--- config.mk ---
export PLATFORM = ihp-sg13g2
export DESIGN_NAME = console_stdout_tx
export DESIGN_NICKNAME = d
export VERILOG_FILES = /design/src/rtl/console_stdout_tx.sv
export SDC_FILE = /design/constraint.sdc
export NUM_CORES = 1
export LEC_CHECK = 0
export BUFFER_PORTS_ARGS = -buffer_cell sg13g2_buf_1
export CAP_MARGIN = 20
export CORE_AREA = 20 20 129 175
export CTS_BUF_LIST = sg13g2_buf_8
export DETAILED_ROUTE_END_ITERATION = 7
export DIE_AREA = 0 0 149 195
export SLEW_MARGIN = 10
export SYNTH_ARGS = -nofsm -noshare
export SYNTH_HDL_FRONTEND = slang
export SYNTH_SLANG_ARGS = --single-unit
export TNS_END_PERCENT = 30
--- constraint.sdc ---
create_clock -name clk -period 1.3 [get_ports clk]
set_input_delay 0.13 -clock clk [delete_from_list [all_inputs] [get_ports clk]]
set_output_delay 0.13 -clock clk [all_outputs]
set_load 0.02 [all_outputs]
--- src/rtl/console_stdout_tx.sv ---
// Console transmitter for the processor's stdout port: queues the low byte of each
// stdout write in a small FIFO and shifts it out as 8N1 UART frames, LSB first.
module console_stdout_tx #(
  parameter int unsigned CLKS_POR_BIT = 16,
  parameter int unsigned PROF_FIFO    = 4
) (
  input  logic        clk,
  input  logic        rst,
  input  logic [31:0] stdout,
  input  logic        stdout_esc,
  output logic        tx,
  output logic        ocupado,
  output logic        cheia,
  output logic [7:0]  descartados
);

  localparam int unsigned BaudW = (CLKS_POR_BIT > 1) ? $clog2(CLKS_POR_BIT) : 1;
  localparam int unsigned PtrW  = (PROF_FIFO > 1) ? $clog2(PROF_FIFO) : 1;
  localparam int unsigned CntW  = PtrW + 1;
  localparam logic [BaudW-1:0] BaudMax = BaudW'(CLKS_POR_BIT - 1);
  localparam logic [CntW-1:0]  CntFull = CntW'(PROF_FIFO);

  typedef enum logic [1:0] {StOcioso, StInicio, StDados, StParada} estado_t;

  estado_t           r_estado, w_estado_d;
  logic [BaudW-1:0]  r_baud, w_baud_d;
  logic [2:0]        r_idx, w_idx_d;
  logic [7:0]        r_shift, w_shift_d;
  logic              r_tx, w_tx_d;
  logic [7:0]        r_desc, w_desc_d;

  logic [7:0]        r_mem [PROF_FIFO];
  logic [PtrW-1:0]   r_rd, r_wr;
  logic [CntW-1:0]   r_count, w_count_d;

  logic w_vazia, w_cheia, w_push, w_pop, w_fim_bit;
  logic w_unused_stdout;

  assign w_unused_stdout = ^stdout[31:8];

  // Fullness is judged on the pre-edge count, so a full FIFO drops even when popping.
  assign w_vazia   = (r_count == '0);
  assign w_cheia   = (r_count == CntFull);
  assign w_push    = stdout_esc && !w_cheia;
  assign w_fim_bit = (r_baud == BaudMax);

  always_comb begin
    w_estado_d = r_estado;
    w_baud_d   = r_baud + 1'b1;
    w_idx_d    = r_idx;
    w_shift_d  = r_shift;
    w_pop      = 1'b0;
    unique case (r_estado)
      StOcioso: begin
        w_baud_d = '0;
        if (!w_vazia) begin
          w_pop      = 1'b1;
          w_shift_d  = r_mem[r_rd];
          w_estado_d = StInicio;
        end
      end
      StInicio: begin
        if (w_fim_bit) begin
          w_baud_d   = '0;
          w_idx_d    = 3'd0;
          w_estado_d = StDados;
        end
      end
      StDados: begin
        if (w_fim_bit) begin
          w_baud_d  = '0;
          w_shift_d = {1'b0, r_shift[7:1]};
          w_idx_d   = r_idx + 3'd1;
          if (r_idx == 3'd7) begin
            w_estado_d = StParada;
          end
        end
      end
      StParada: begin
        if (w_fim_bit) begin
          w_baud_d = '0;
          if (!w_vazia) begin
            w_pop      = 1'b1;
            w_shift_d  = r_mem[r_rd];
            w_estado_d = StInicio;
          end else begin
            w_estado_d = StOcioso;
          end
        end
      end
      default: w_estado_d = StOcioso;
    endcase

    // tx is computed from next state so the registered line switches on the same edge.
    unique case (w_estado_d)
      StInicio: w_tx_d = 1'b0;
      StDados:  w_tx_d = w_shift_d[0];
      default:  w_tx_d = 1'b1;
    endcase
  end

  always_comb begin
    w_count_d = r_count;
    unique case ({w_push, w_pop})
      2'b10:   w_count_d = r_count + CntW'(1);
      2'b01:   w_count_d = r_count - CntW'(1);
      default: w_count_d = r_count;
    endcase
  end

  always_comb begin
    w_desc_d = r_desc;
    if (stdout_esc && w_cheia && (r_desc != 8'hFF)) begin
      w_desc_d = r_desc + 8'd1;
    end
  end

  always_ff @(posedge clk) begin
    if (rst) begin
      r_estado <= StOcioso;
      r_baud   <= '0;
      r_idx    <= '0;
      r_shift  <= '0;
      r_tx     <= 1'b1;
      r_desc   <= '0;
      r_rd     <= '0;
      r_wr     <= '0;
      r_count  <= '0;
    end else begin
      r_estado <= w_estado_d;
      r_baud   <= w_baud_d;
      r_idx    <= w_idx_d;
      r_shift  <= w_shift_d;
      r_tx     <= w_tx_d;
      r_desc   <= w_desc_d;
      r_count  <= w_count_d;
      if (w_push) begin
        r_wr <= r_wr + 1'b1;
      end
      if (w_pop) begin
        r_rd <= r_rd + 1'b1;
      end
    end
  end

  always_ff @(posedge clk) begin
    if (w_push) begin
      r_mem[r_wr] <= stdout[7:0];
    end
  end

  assign tx          = r_tx;
  assign ocupado     = (r_estado != StOcioso) || !w_vazia;
  assign cheia       = w_cheia;
  assign descartados = r_desc;

endmodule

==> flow_metrics.tcl, run 1 <==
set metrics [dict create \
    synthesis_warning_total 1 \
    worst_ep_required_time_ns 1.41 \
    coreArea_um2 16400 \
    switching_share_pct 20.6 \
    first_iter_violations 87 \
    synthDistinctLibCells 37 \
    place.detailed.hpwl_um 7030 \
    slowest_delay_ns 0.26 \
    worst_pin_slew_ns 0.406 \
    startpoint_type "flip-flop" \
    metal2_routed_wirelength_after_detailed_routing_um 5610 \
    fanout_violations 1 \
    number_of_drc_violations_after_detailed_routing 0 \
    antenna_violating_nets_post_route 0 \
    grt_pass1_vias 2499 \
    worst_path_dominant_cell_family "simple AND/OR/NAND/NOR gates" \
    p_per_area_nw_per_um2 884 \
    maxUsedRoutingLayer "Metal4" \
    totalNegativeSetupSlack_ns 0 \
    taps 0 \
    tritoncts "built" \
    route.vias.total 2400 \
    sequentialPowerShare_pct 58.2 \
    cts_root_buf "buf_8" \
    drt_wl_total_um 9340 \
    antenna_found_initial 0 \
    drv.max_cap_violation_count 0 \
    ys_seq_elements 67 \
    synth_largest_type_area_fraction_pct 53.6 \
    maximum_number_of_pins_on_one_net_before_global_route_repair 17 \
    synth.area.top_cells "dfrbpq_1, mux2_1, mux4_1, nor3_1, nor2_1" \
    worst-setup-path-type "reg2reg" \
    syn-instance-count 310 \
    globalRouteTotalUtil_pct 4.70 \
    wl_metal3_um 3630 \
    synth_sequential_area_ratio_pct 53.6 \
    power.net_switching_uw 1310 \
    die_width_um 149 \
    max_slew_vio_count 0 \
    clock_tree.htree_level_count 4 \
    layout.core_utilization_pct 44.0 \
    critical_path_buffers_and_inverters 1 \
    overflow 0 \
    dieArea_um2 29100 \
    max_freq_mhz 858 \
    arrival_ns 1.27 \
    metal4_length_um 106 \
    design_area_um2 7220 \
    regArea_um2 3280 \
    post_synth.cell_area_avg_um2 19.7 \
    clock_slew_at_reported_path_ffs_ns 0.03 \
    multi_input_combinational_cell_area_um2 2550 \
    cts_hold_buf 0 \
    cts_max_path_buffers 2 \
    power_frac_comb_pct 17.0 \
    clock_power_share_pct 24.8 \
    outcome "finished, violations left" \
    wl_per_cell_um 21.7 \
    min_path_type "in2reg" \
    cts_inserted_buffers 17 \
    setup_viol 0 \
    syn-cell-area_um2 6120 \
    worstSetupEndpointType "flip-flop" \
    post-synth-top-area-cell "dfrbpq_1" \
    initial_core_util_pct 37.3 \
    finalClockSkew_ns 0.00445 \
    post-route-min-period_ns 1.17 \
    r2r_setup_slack_ns 0.13 \
    design.final.nets 454 \
    detailedRoute.firstPassIterationCount 4 \
    leakagePower_uw 0.604 \
    num_antenna_cells 0 \
    ios 46 \
    placement.io_buffers 21 \
    via_per_inst 5.58 \
    cpMaxStageDelayCell "dfrbpq_1" \
    synthToLayoutAreaGrowth_pct 17.9 \
    postCtsResizedCells 0 \
    failed_checks "max-fanout violations" \
    grt_setup_unrepaired "false" \
    timing.critical_path.cells "nor2_2, a21oi_2, nand2_1, or2_1, buf_2, mux2_1" \
    placed_inst_area_um2 6750 \
    min_period_over_period_pct 89.6 \
    crit_path_max_fanout 8 \
    drive_gt1_share_pct 7.67 \
    cts_setup_buffers 0 \
    final.fill_count 996 \
    wire_length_of_the_first_global_routing_pass_um 15200 \
    die_height_um 195 \
    synth-main-ff-cell "dfrbpq_1" \
    cts.sink_count 67 \
    clk-insertion-delay-late_ns 0.23 \
    max_slew_margin_pct 83.8 \
    vdd_ir_drop_max_mv 8.81 \
    hold_viol 0 \
    p_int_uw 5070 \
    floorplan.rows 40 \
    finalWeightedCongestion 0.479 \
]
[final timing paths]
path               startpoint           to  depth (start not counted)
setup / recovery   r_count[0]  r_mem[1][5]                          6
hold / removal      stdout[4]  r_mem[1][4]                          2
setup reg to reg   r_count[0]  r_mem[1][5]                          6
hold reg to reg   r_mem[2][1]  r_mem[2][1]                          1
[state kept, by name (all words and copies together), names as in the netlist, 2 cells and up, named ones only]
register,cells
r_estado,2
r_shift,8
r_mem,32
r_count,3
r_wr,2
r_idx,3
r_baud,4
descartados,8
r_rd,2
[cell usage in the layout (no fill, tap or decap), types with 11 or more instances in the layout]
| cell type | count |
|---|---|
| dfrbpq_1 | 67 |
| tiehi | 67 |
| buf_1 | 37 |
| mux2_1 | 32 |
| inv_1 | 27 |
| nor2_1 | 26 |
| nor3_1 | 21 |
| buf_8 | 18 |
| o21ai_1 | 17 |
| a21oi_1 | 14 |
| nand2_1 | 13 |
| xnor2_1 | 11 |
[synthesized netlist by cell type (all sizes together), types with 3 or more instances]
| cell type | n |
|---|---|
| nor2 | 28 |
| nand2 | 15 |
| nor4 | 5 |
| nand4 | 3 |
| mux4 | 8 |
| inv | 15 |
| xor2 | 4 |
| o21ai | 17 |
| buf | 20 |
| or3 | 3 |
| mux2 | 32 |
| dfrbpq | 67 |
| nand2b | 10 |
| nor3 | 22 |
| nand3 | 8 |
| a21o | 3 |
| a21oi | 15 |
| a22oi | 5 |
| and3 | 3 |
| nand3b | 7 |
| xnor2 | 11 |
[power groups by stage]
stage	registers, uW	logic (uW)	clock network, uW
after detailed placement	3740	1090	0
after CTS	3720	1100	1620
after global routing	3760	1190	1700
final	3710	1080	1580
after global placement	3730	1070	0
after floorplan	3620	973	0
[worst register-to-register path, stage by stage, from the launching register on]
cell	delay, ns
dfrbpq_1	0.26
nor2_2	0.11
a21oi_2	0.14
nand2_1	0.10
or2_1	0.12
buf_2	0.15
mux2_1	0.16
[stage by stage]
stage | worst slack, ns | instances | hold slack (ns) | total power [uW]
after floorplan | 0.236 | 376 | 0.246 | 4590
after global placement | 0.141 | 400 | 0.309 | 4800
after detailed placement | 0.131 | 400 | 0.312 | 4830
after CTS | 0.117 | 430 | 0.122 | 6440
after global routing | 0.0189 | 430 | 0.122 | 6650
final | 0.135 | 430 | 0.135 | 6380
[area by class of cell]
type | count | share of cell area [%]
repair buffers | 44 | 4.80
inverters | 15 | 1.16
flip-flops and latches | 67 | 45.5
tie cells | 67 | 6.74
clock buffers | 17 | 5.56
clock inverters | 13 | 0.980
multi-input cells | 207 | 35.3
[kinds of logic (layout without fill, tap and decap cells)]
family	after synthesis	count (layout)	synth area share (%)
compound gates	42	42	6.85
xor+xnor	15	15	3.56
buf+inv	35	89	4.63
flops	67	67	53.6
mux	40	40	14.5
other cells	1	67	0.119
simple gates	110	110	16.8
[layer usage]
metal | global-route usage [%] | up-vias
Metal3 | 6.76 | 26
Metal5 | 0 | -
Metal2 | 12.6 | 1067
Metal1 | - | 1307
Metal4 | 0 | 0
(Power assumes the default switching activity.)
==> run 2: changes to the inputs <==
- CORE_AREA: 20 20 129 175 -> 20 20 108 145
- DIE_AREA: 0 0 149 195 -> 0 0 128 165
- PLACE_DENSITY: unset -> 0.81
- TNS_END_PERCENT: 30 -> unset
==> run 2 against run 1 <==
  * The flow still finishes with violations (max-fanout violations)
  * Hold slack about the same
  * Combinational power increased by 6%
  * Clock-buffer cell count stayed put
  * Register-to-register slack is essentially flat
  * Core utilization grew 24 points
  * Die area shrank 27%
  * Total power up 0.21%
  * Worst setup slack worse by 0.0072 ns
  * Cell area up 0.60%
  * Maximum frequency is 0.62% lower
  * Clock power about the same
  * Largest cell class unchanged
==> flow_metrics.tcl, run 2 (synthesized netlist as in run 1, its figures left out) <==
set metrics [dict create \
    die_width_um 128 \
    cts_root_buf "buf_8" \
    leakagePower_uw 0.254 \
    startpoint_type "flip-flop" \
    overflow 0 \
    fanout_violations 1 \
    dieArea_um2 21100 \
    fin_worst_hold_slack_ns 0.135 \
    max_slew_vio_count 0 \
    metal2_routed_wirelength_after_detailed_routing_um 5450 \
    cts_inserted_buffers 17 \
    register_bank_with_the_most_flops "r_mem" \
    cts_setup_buffers 0 \
    worstSetupEndpointType "flip-flop" \
    wire_length_of_the_first_global_routing_pass_um 15200 \
    r2r_setup_slack_ns 0.13 \
    grt_setup_unrepaired "false" \
    clock_tree.htree_level_count 4 \
    cts_max_path_buffers 2 \
    setup_viol 0 \
    min_path_type "in2reg" \
    tritoncts "built" \
    layout_common_cells "dfrbpq_1, tiehi, buf_1" \
    post-route-min-period_ns 1.17 \
    crit_path_max_fanout 8 \
    drt_wl_total_um 9410 \
    outcome "finished, violations left" \
    arrival_ns 1.28 \
    placement.io_buffers 21 \
    coreArea_um2 10600 \
    grt_pass1_vias 2498 \
    cts.sink_count 67 \
    finalClockSkew_ns 0.00730 \
    taps 0 \
    via_per_inst 5.80 \
    worst-setup-path-type "reg2reg" \
    postCtsResizedCells 0 \
    drive_gt1_share_pct 7.09 \
    fin_total_pwr_uw 6400 \
    metal4_length_um 344 \
    finalWeightedCongestion 0.485 \
    maximum_number_of_pins_on_one_net_before_global_route_repair 17 \
    place.detailed.hpwl_um 7090 \
    clk-insertion-delay-late_ns 0.22 \
    largest_register_ffs 32 \
    ios 46 \
    floorplan.rows 32 \
    drv.max_cap_violation_count 0 \
    cts_hold_buf 0 \
    p_per_area_nw_per_um2 881 \
    min_period_over_period_pct 90.2 \
    vdd_ir_drop_max_mv 7.76 \
    failed_checks "max-fanout violations" \
    max_slew_margin_pct 87.1 \
    die_height_um 165 \
    detailedRoute.firstPassIterationCount 4 \
    antenna_found_initial 0 \
    totalNegativeSetupSlack_ns 0 \
    number_of_drc_violations_after_detailed_routing 0 \
    final.fill_count 486 \
    num_antenna_cells 0 \
    max_freq_mhz 853 \
    hold_viol 0 \
    worst_ep_required_time_ns 1.40 \
    antenna_violating_nets_post_route 0 \
    route.vias.total 2535 \
    worst_pin_slew_ns 0.324 \
    design.final.nets 461 \
    globalRouteTotalUtil_pct 6.50 \
    clock_slew_at_reported_path_ffs_ns 0.03 \
    first_iter_violations 127 \
    wl_per_cell_um 21.5 \
    synthToLayoutAreaGrowth_pct 18.6 \
    wl_metal3_um 3590 \
    initial_core_util_pct 57.6 \
]
[run 2: path summary, 6_finish.rpt]
path	start	to	cells after the start
min reg2reg	r_mem[1][5]	r_mem[1][5]	1
min	stdout[0]	r_mem[3][0]	2
max reg2reg	r_baud[0]	r_shift[4]	6
max	r_baud[0]	r_shift[4]	6
[run 2: critical path: stages (launching register included)]
cell      delay (ns)
dfrbpq_1        0.23
and4_1          0.21
buf_1           0.17
buf_1           0.17
nand3b_1        0.12
a21oi_1         0.10
nor3_1          0.05
[run 2: metrics by stage]
step           util [%]  instance area (um2)  worst slack [ns]  instances
3_3_place_gp       63.8                 6770             0.143        406
6_report           68.3                 7260             0.128        437
2_1_floorplan         -                 6600             0.236        376
3_5_place_dp       63.8                 6770             0.115        406
5_1_grt            68.3                 7260            0.0175        437
4_1_cts            68.2                 7250             0.106        436
[run 2: final cells by class]
class / instances / area [um2] / share of cell area [%]
sequential: 67 / 3280 / 45.2
multi-input combinational: 207 / 2550 / 35.1
tie: 67 / 486 / 6.70
clock buffer: 17 / 401 / 5.52
timing repair buffer: 51 / 390 / 5.37
inverter: 15 / 83.5 / 1.15
clock inverter: 13 / 70.8 / 0.975
[run 2: per-layer routing]
| layer | up-vias | share of wire (%) | GRT usage [%] |
|---|---|---|---|
| Metal1 | 1325 | - | - |
| Metal2 | 1143 | 58 | 18.1 |
| Metal3 | 65 | 38 | 8.90 |
| Metal4 | 2 | 3.7 | 0.135 |
| Metal5 | - | 0.22 | 0 |
[run 2: power breakdown]
part	switching [uW]	internal (uW)
clock network	581	979
logic	514	633
registers	222	3470
==> run 3: changes to the inputs <==
- CORE_AREA: 20 20 108 145 -> 20 20 108 146
- CTS_BUF_LIST: sg13g2_buf_8 -> unset
- DIE_AREA: 0 0 128 165 -> 0 0 128 166
==> run 3 against run 2 <==
  * The flow still finishes with violations (max-fanout violations)
  * Wire length barely moved
  * Register-to-register slack got worse by 0.04 ns
  * Hold slack got worse by 0.11 ns
  * Maximum frequency is 3.0% lower
  * Via count down 5.1%
  * Global-route usage barely moved
  * Core utilization is 0.17 points higher
  * Sequential share of layout area is 0.088 points lower
  * Clock-buffer cell count did not move
  * Cell area grew 0.25%
  * Die area grew 0.61%
  * First-iteration DRC count fell by 28%
  * Critical endpoint is now r_mem[3][3]
  * Largest cell class unchanged
==> flow_metrics.tcl, run 3 (synthesized netlist as in run 1, its figures left out) <==
set metrics [dict create \
    fanout_violations 1 \
    worst-r2r-cell-count 4 \
    register_bank_with_the_most_flops "r_mem" \
    startpoint_type "flip-flop" \
    failed_checks "max-fanout violations" \
    wire_length_of_the_first_global_routing_pass_um 15400 \
    layout.cells.most_common "tiehi" \
    whs_path_depth 2 \
    timing.critical_path.cells "nor2_2, a21oi_2, nand3_1, mux2_1" \
    worst_hold_path.endpoint "r_mem[2][0]" \
    worst_r2r_startpoint "r_count[1]" \
    place.detailed.hpwl_um 7120 \
    antenna_violating_nets_post_route 0 \
    floorplan.rows 32 \
    clk-insertion-delay-late_ns 0.33 \
    worst-setup-path-type "reg2reg" \
    grt_pass1_vias 2478 \
    worstSetupEndpointType "flip-flop" \
    taps 0 \
    worst_ep_required_time_ns 1.51 \
    critical_path_buffers_and_inverters 0 \
    num_antenna_cells 0 \
    fin_worst_hold_slack_ns 0.0269 \
    arrival_ns 1.42 \
    cts.sink_count 67 \
    antenna_found_initial 0 \
    die_height_um 166 \
    die_width_um 128 \
    cts_max_path_buffers 2 \
    grt_setup_unrepaired "false" \
    globalRouteTotalUtil_pct 6.47 \
    totalNegativeSetupSlack_ns 0 \
    final.fill_count 498 \
    metal2_routed_wirelength_after_detailed_routing_um 5700 \
    clock_slew_at_reported_path_ffs_ns 0.03 \
    via_per_inst 5.49 \
    crit-reg2reg-capture "r_mem[3][3]" \
    min_period_over_period_pct 93.0 \
    dieArea_um2 21200 \
    maximum_number_of_pins_on_one_net_before_global_route_repair 17 \
    placement.io_buffers 21 \
    post-route-min-period_ns 1.21 \
    finalWeightedCongestion 0.485 \
    outcome "finished, violations left" \
    p_per_area_nw_per_um2 878 \
    design.final.nets 462 \
    placed_inst_area_um2 6770 \
    crit_path_max_fanout 8 \
    leakagePower_uw 0.249 \
    max_slew_vio_count 0 \
    multi_input_combinational_cell_area_um2 2550 \
    wl_metal3_um 3530 \
    ios 46 \
    drt_wl_total_um 9420 \
    r2r_setup_slack_ns 0.09 \
    layout_common_cells "tiehi, dfrbpq_1, buf_1" \
    min_path_type "in2reg" \
    detailedRoute.firstPassIterationCount 4 \
    design_area_um2 7280 \
    initial_core_util_pct 57.6 \
    drv.max_cap_violation_count 0 \
    finalClockSkew_ns 0.00474 \
    setup_viol 0 \
    cts_inserted_buffers 17 \
    hold_viol 0 \
    drive_gt1_share_pct 7.31 \
    wl_per_cell_um 21.5 \
    cp_num_cells 4 \
    metal4_length_um 192 \
    layout.core_utilization_pct 68.5 \
    vdd_ir_drop_max_mv 6.93 \
    first_iter_violations 92 \
    regArea_um2 3280 \
    overflow 0 \
    max_slew_margin_pct 76.9 \
    cts_root_buf "buf_4" \
    worst_path_dominant_cell_family "simple AND/OR/NAND/NOR gates" \
    cpMaxStageDelayCell "nand3_1" \
    clock_tree.htree_level_count 4 \
    largest_register_ffs 32 \
    slowest_delay_ns 0.48 \
    route.vias.total 2405 \
    fin_total_pwr_uw 6390 \
    worst_pin_slew_ns 0.579 \
    max_freq_mhz 827 \
    worst_hold_startpoint "stdout[0]" \
    synthToLayoutAreaGrowth_pct 18.9 \
    number_of_drc_violations_after_detailed_routing 0 \
    tritoncts "built" \
    coreArea_um2 10600 \
]
[run 3: changes by cell type in the layout (fill, tap and decap cells not counted), sizes merged]
| cell | delta |
|---|---|
| buf | -1 |
| dlygate4sd3 | +2 |
[run 3: through the flow]
stage / worst slack [ns] / instances
floorplan: 0.236 / 376
global placement: 0.142 / 406
detailed placement: 0.103 / 406
finish: 0.0908 / 438
global route: 0.0170 / 438
CTS: 0.0687 / 436
[run 3: report_power, final]
part	internal, uW	switching, uW
registers	3470	231
logic	639	504
clock network	956	592
total	5060	1330
[run 3: what timing repair did]
item                                    4_1_cts  5_1_grt
hold buffers                                  0        2
endpoints found under the setup margin        0        1
hold endpoints to repair                      0        2
setup buffers                                 0        0
resized for setup                             0        2
[run 3: layout make-up]
type | instances | share of cell area, %
flip-flops and latches | 67 | 45.1
multi-input cells | 207 | 35.1
tie cells | 67 | 6.68
repair buffers | 52 | 5.61
clock buffers | 17 | 5.38
inverters | 15 | 1.15
clock inverters | 13 | 0.972
[run 3: per-layer routing]
layer	part of all wire, %	vias to the layer above	track usage (%)
Metal2	61	1046	17.9
Metal5	0	-	0
Metal1	-	1329	-
Metal4	2.0	0	0
Metal3	37	30	8.86
[run 3: how the worst max path moves through the flow]
| stage | to | start | slack [ns] |
|---|---|---|---|
| 2_1_floorplan | r_mem[0][0] | r_count[1] | 0.24 |
| 3_3_place_gp | r_mem[3][5] | r_count[0] | 0.14 |
| 3_5_place_dp | r_mem[3][3] | r_count[0] | 0.10 |
| 4_1_cts | ocupado | r_count[2] | 0.07 |
| 5_1_grt | r_mem[3][6] | r_count[1] | 0.02 |
| 6_report | r_mem[3][3] | r_count[1] | 0.09 |
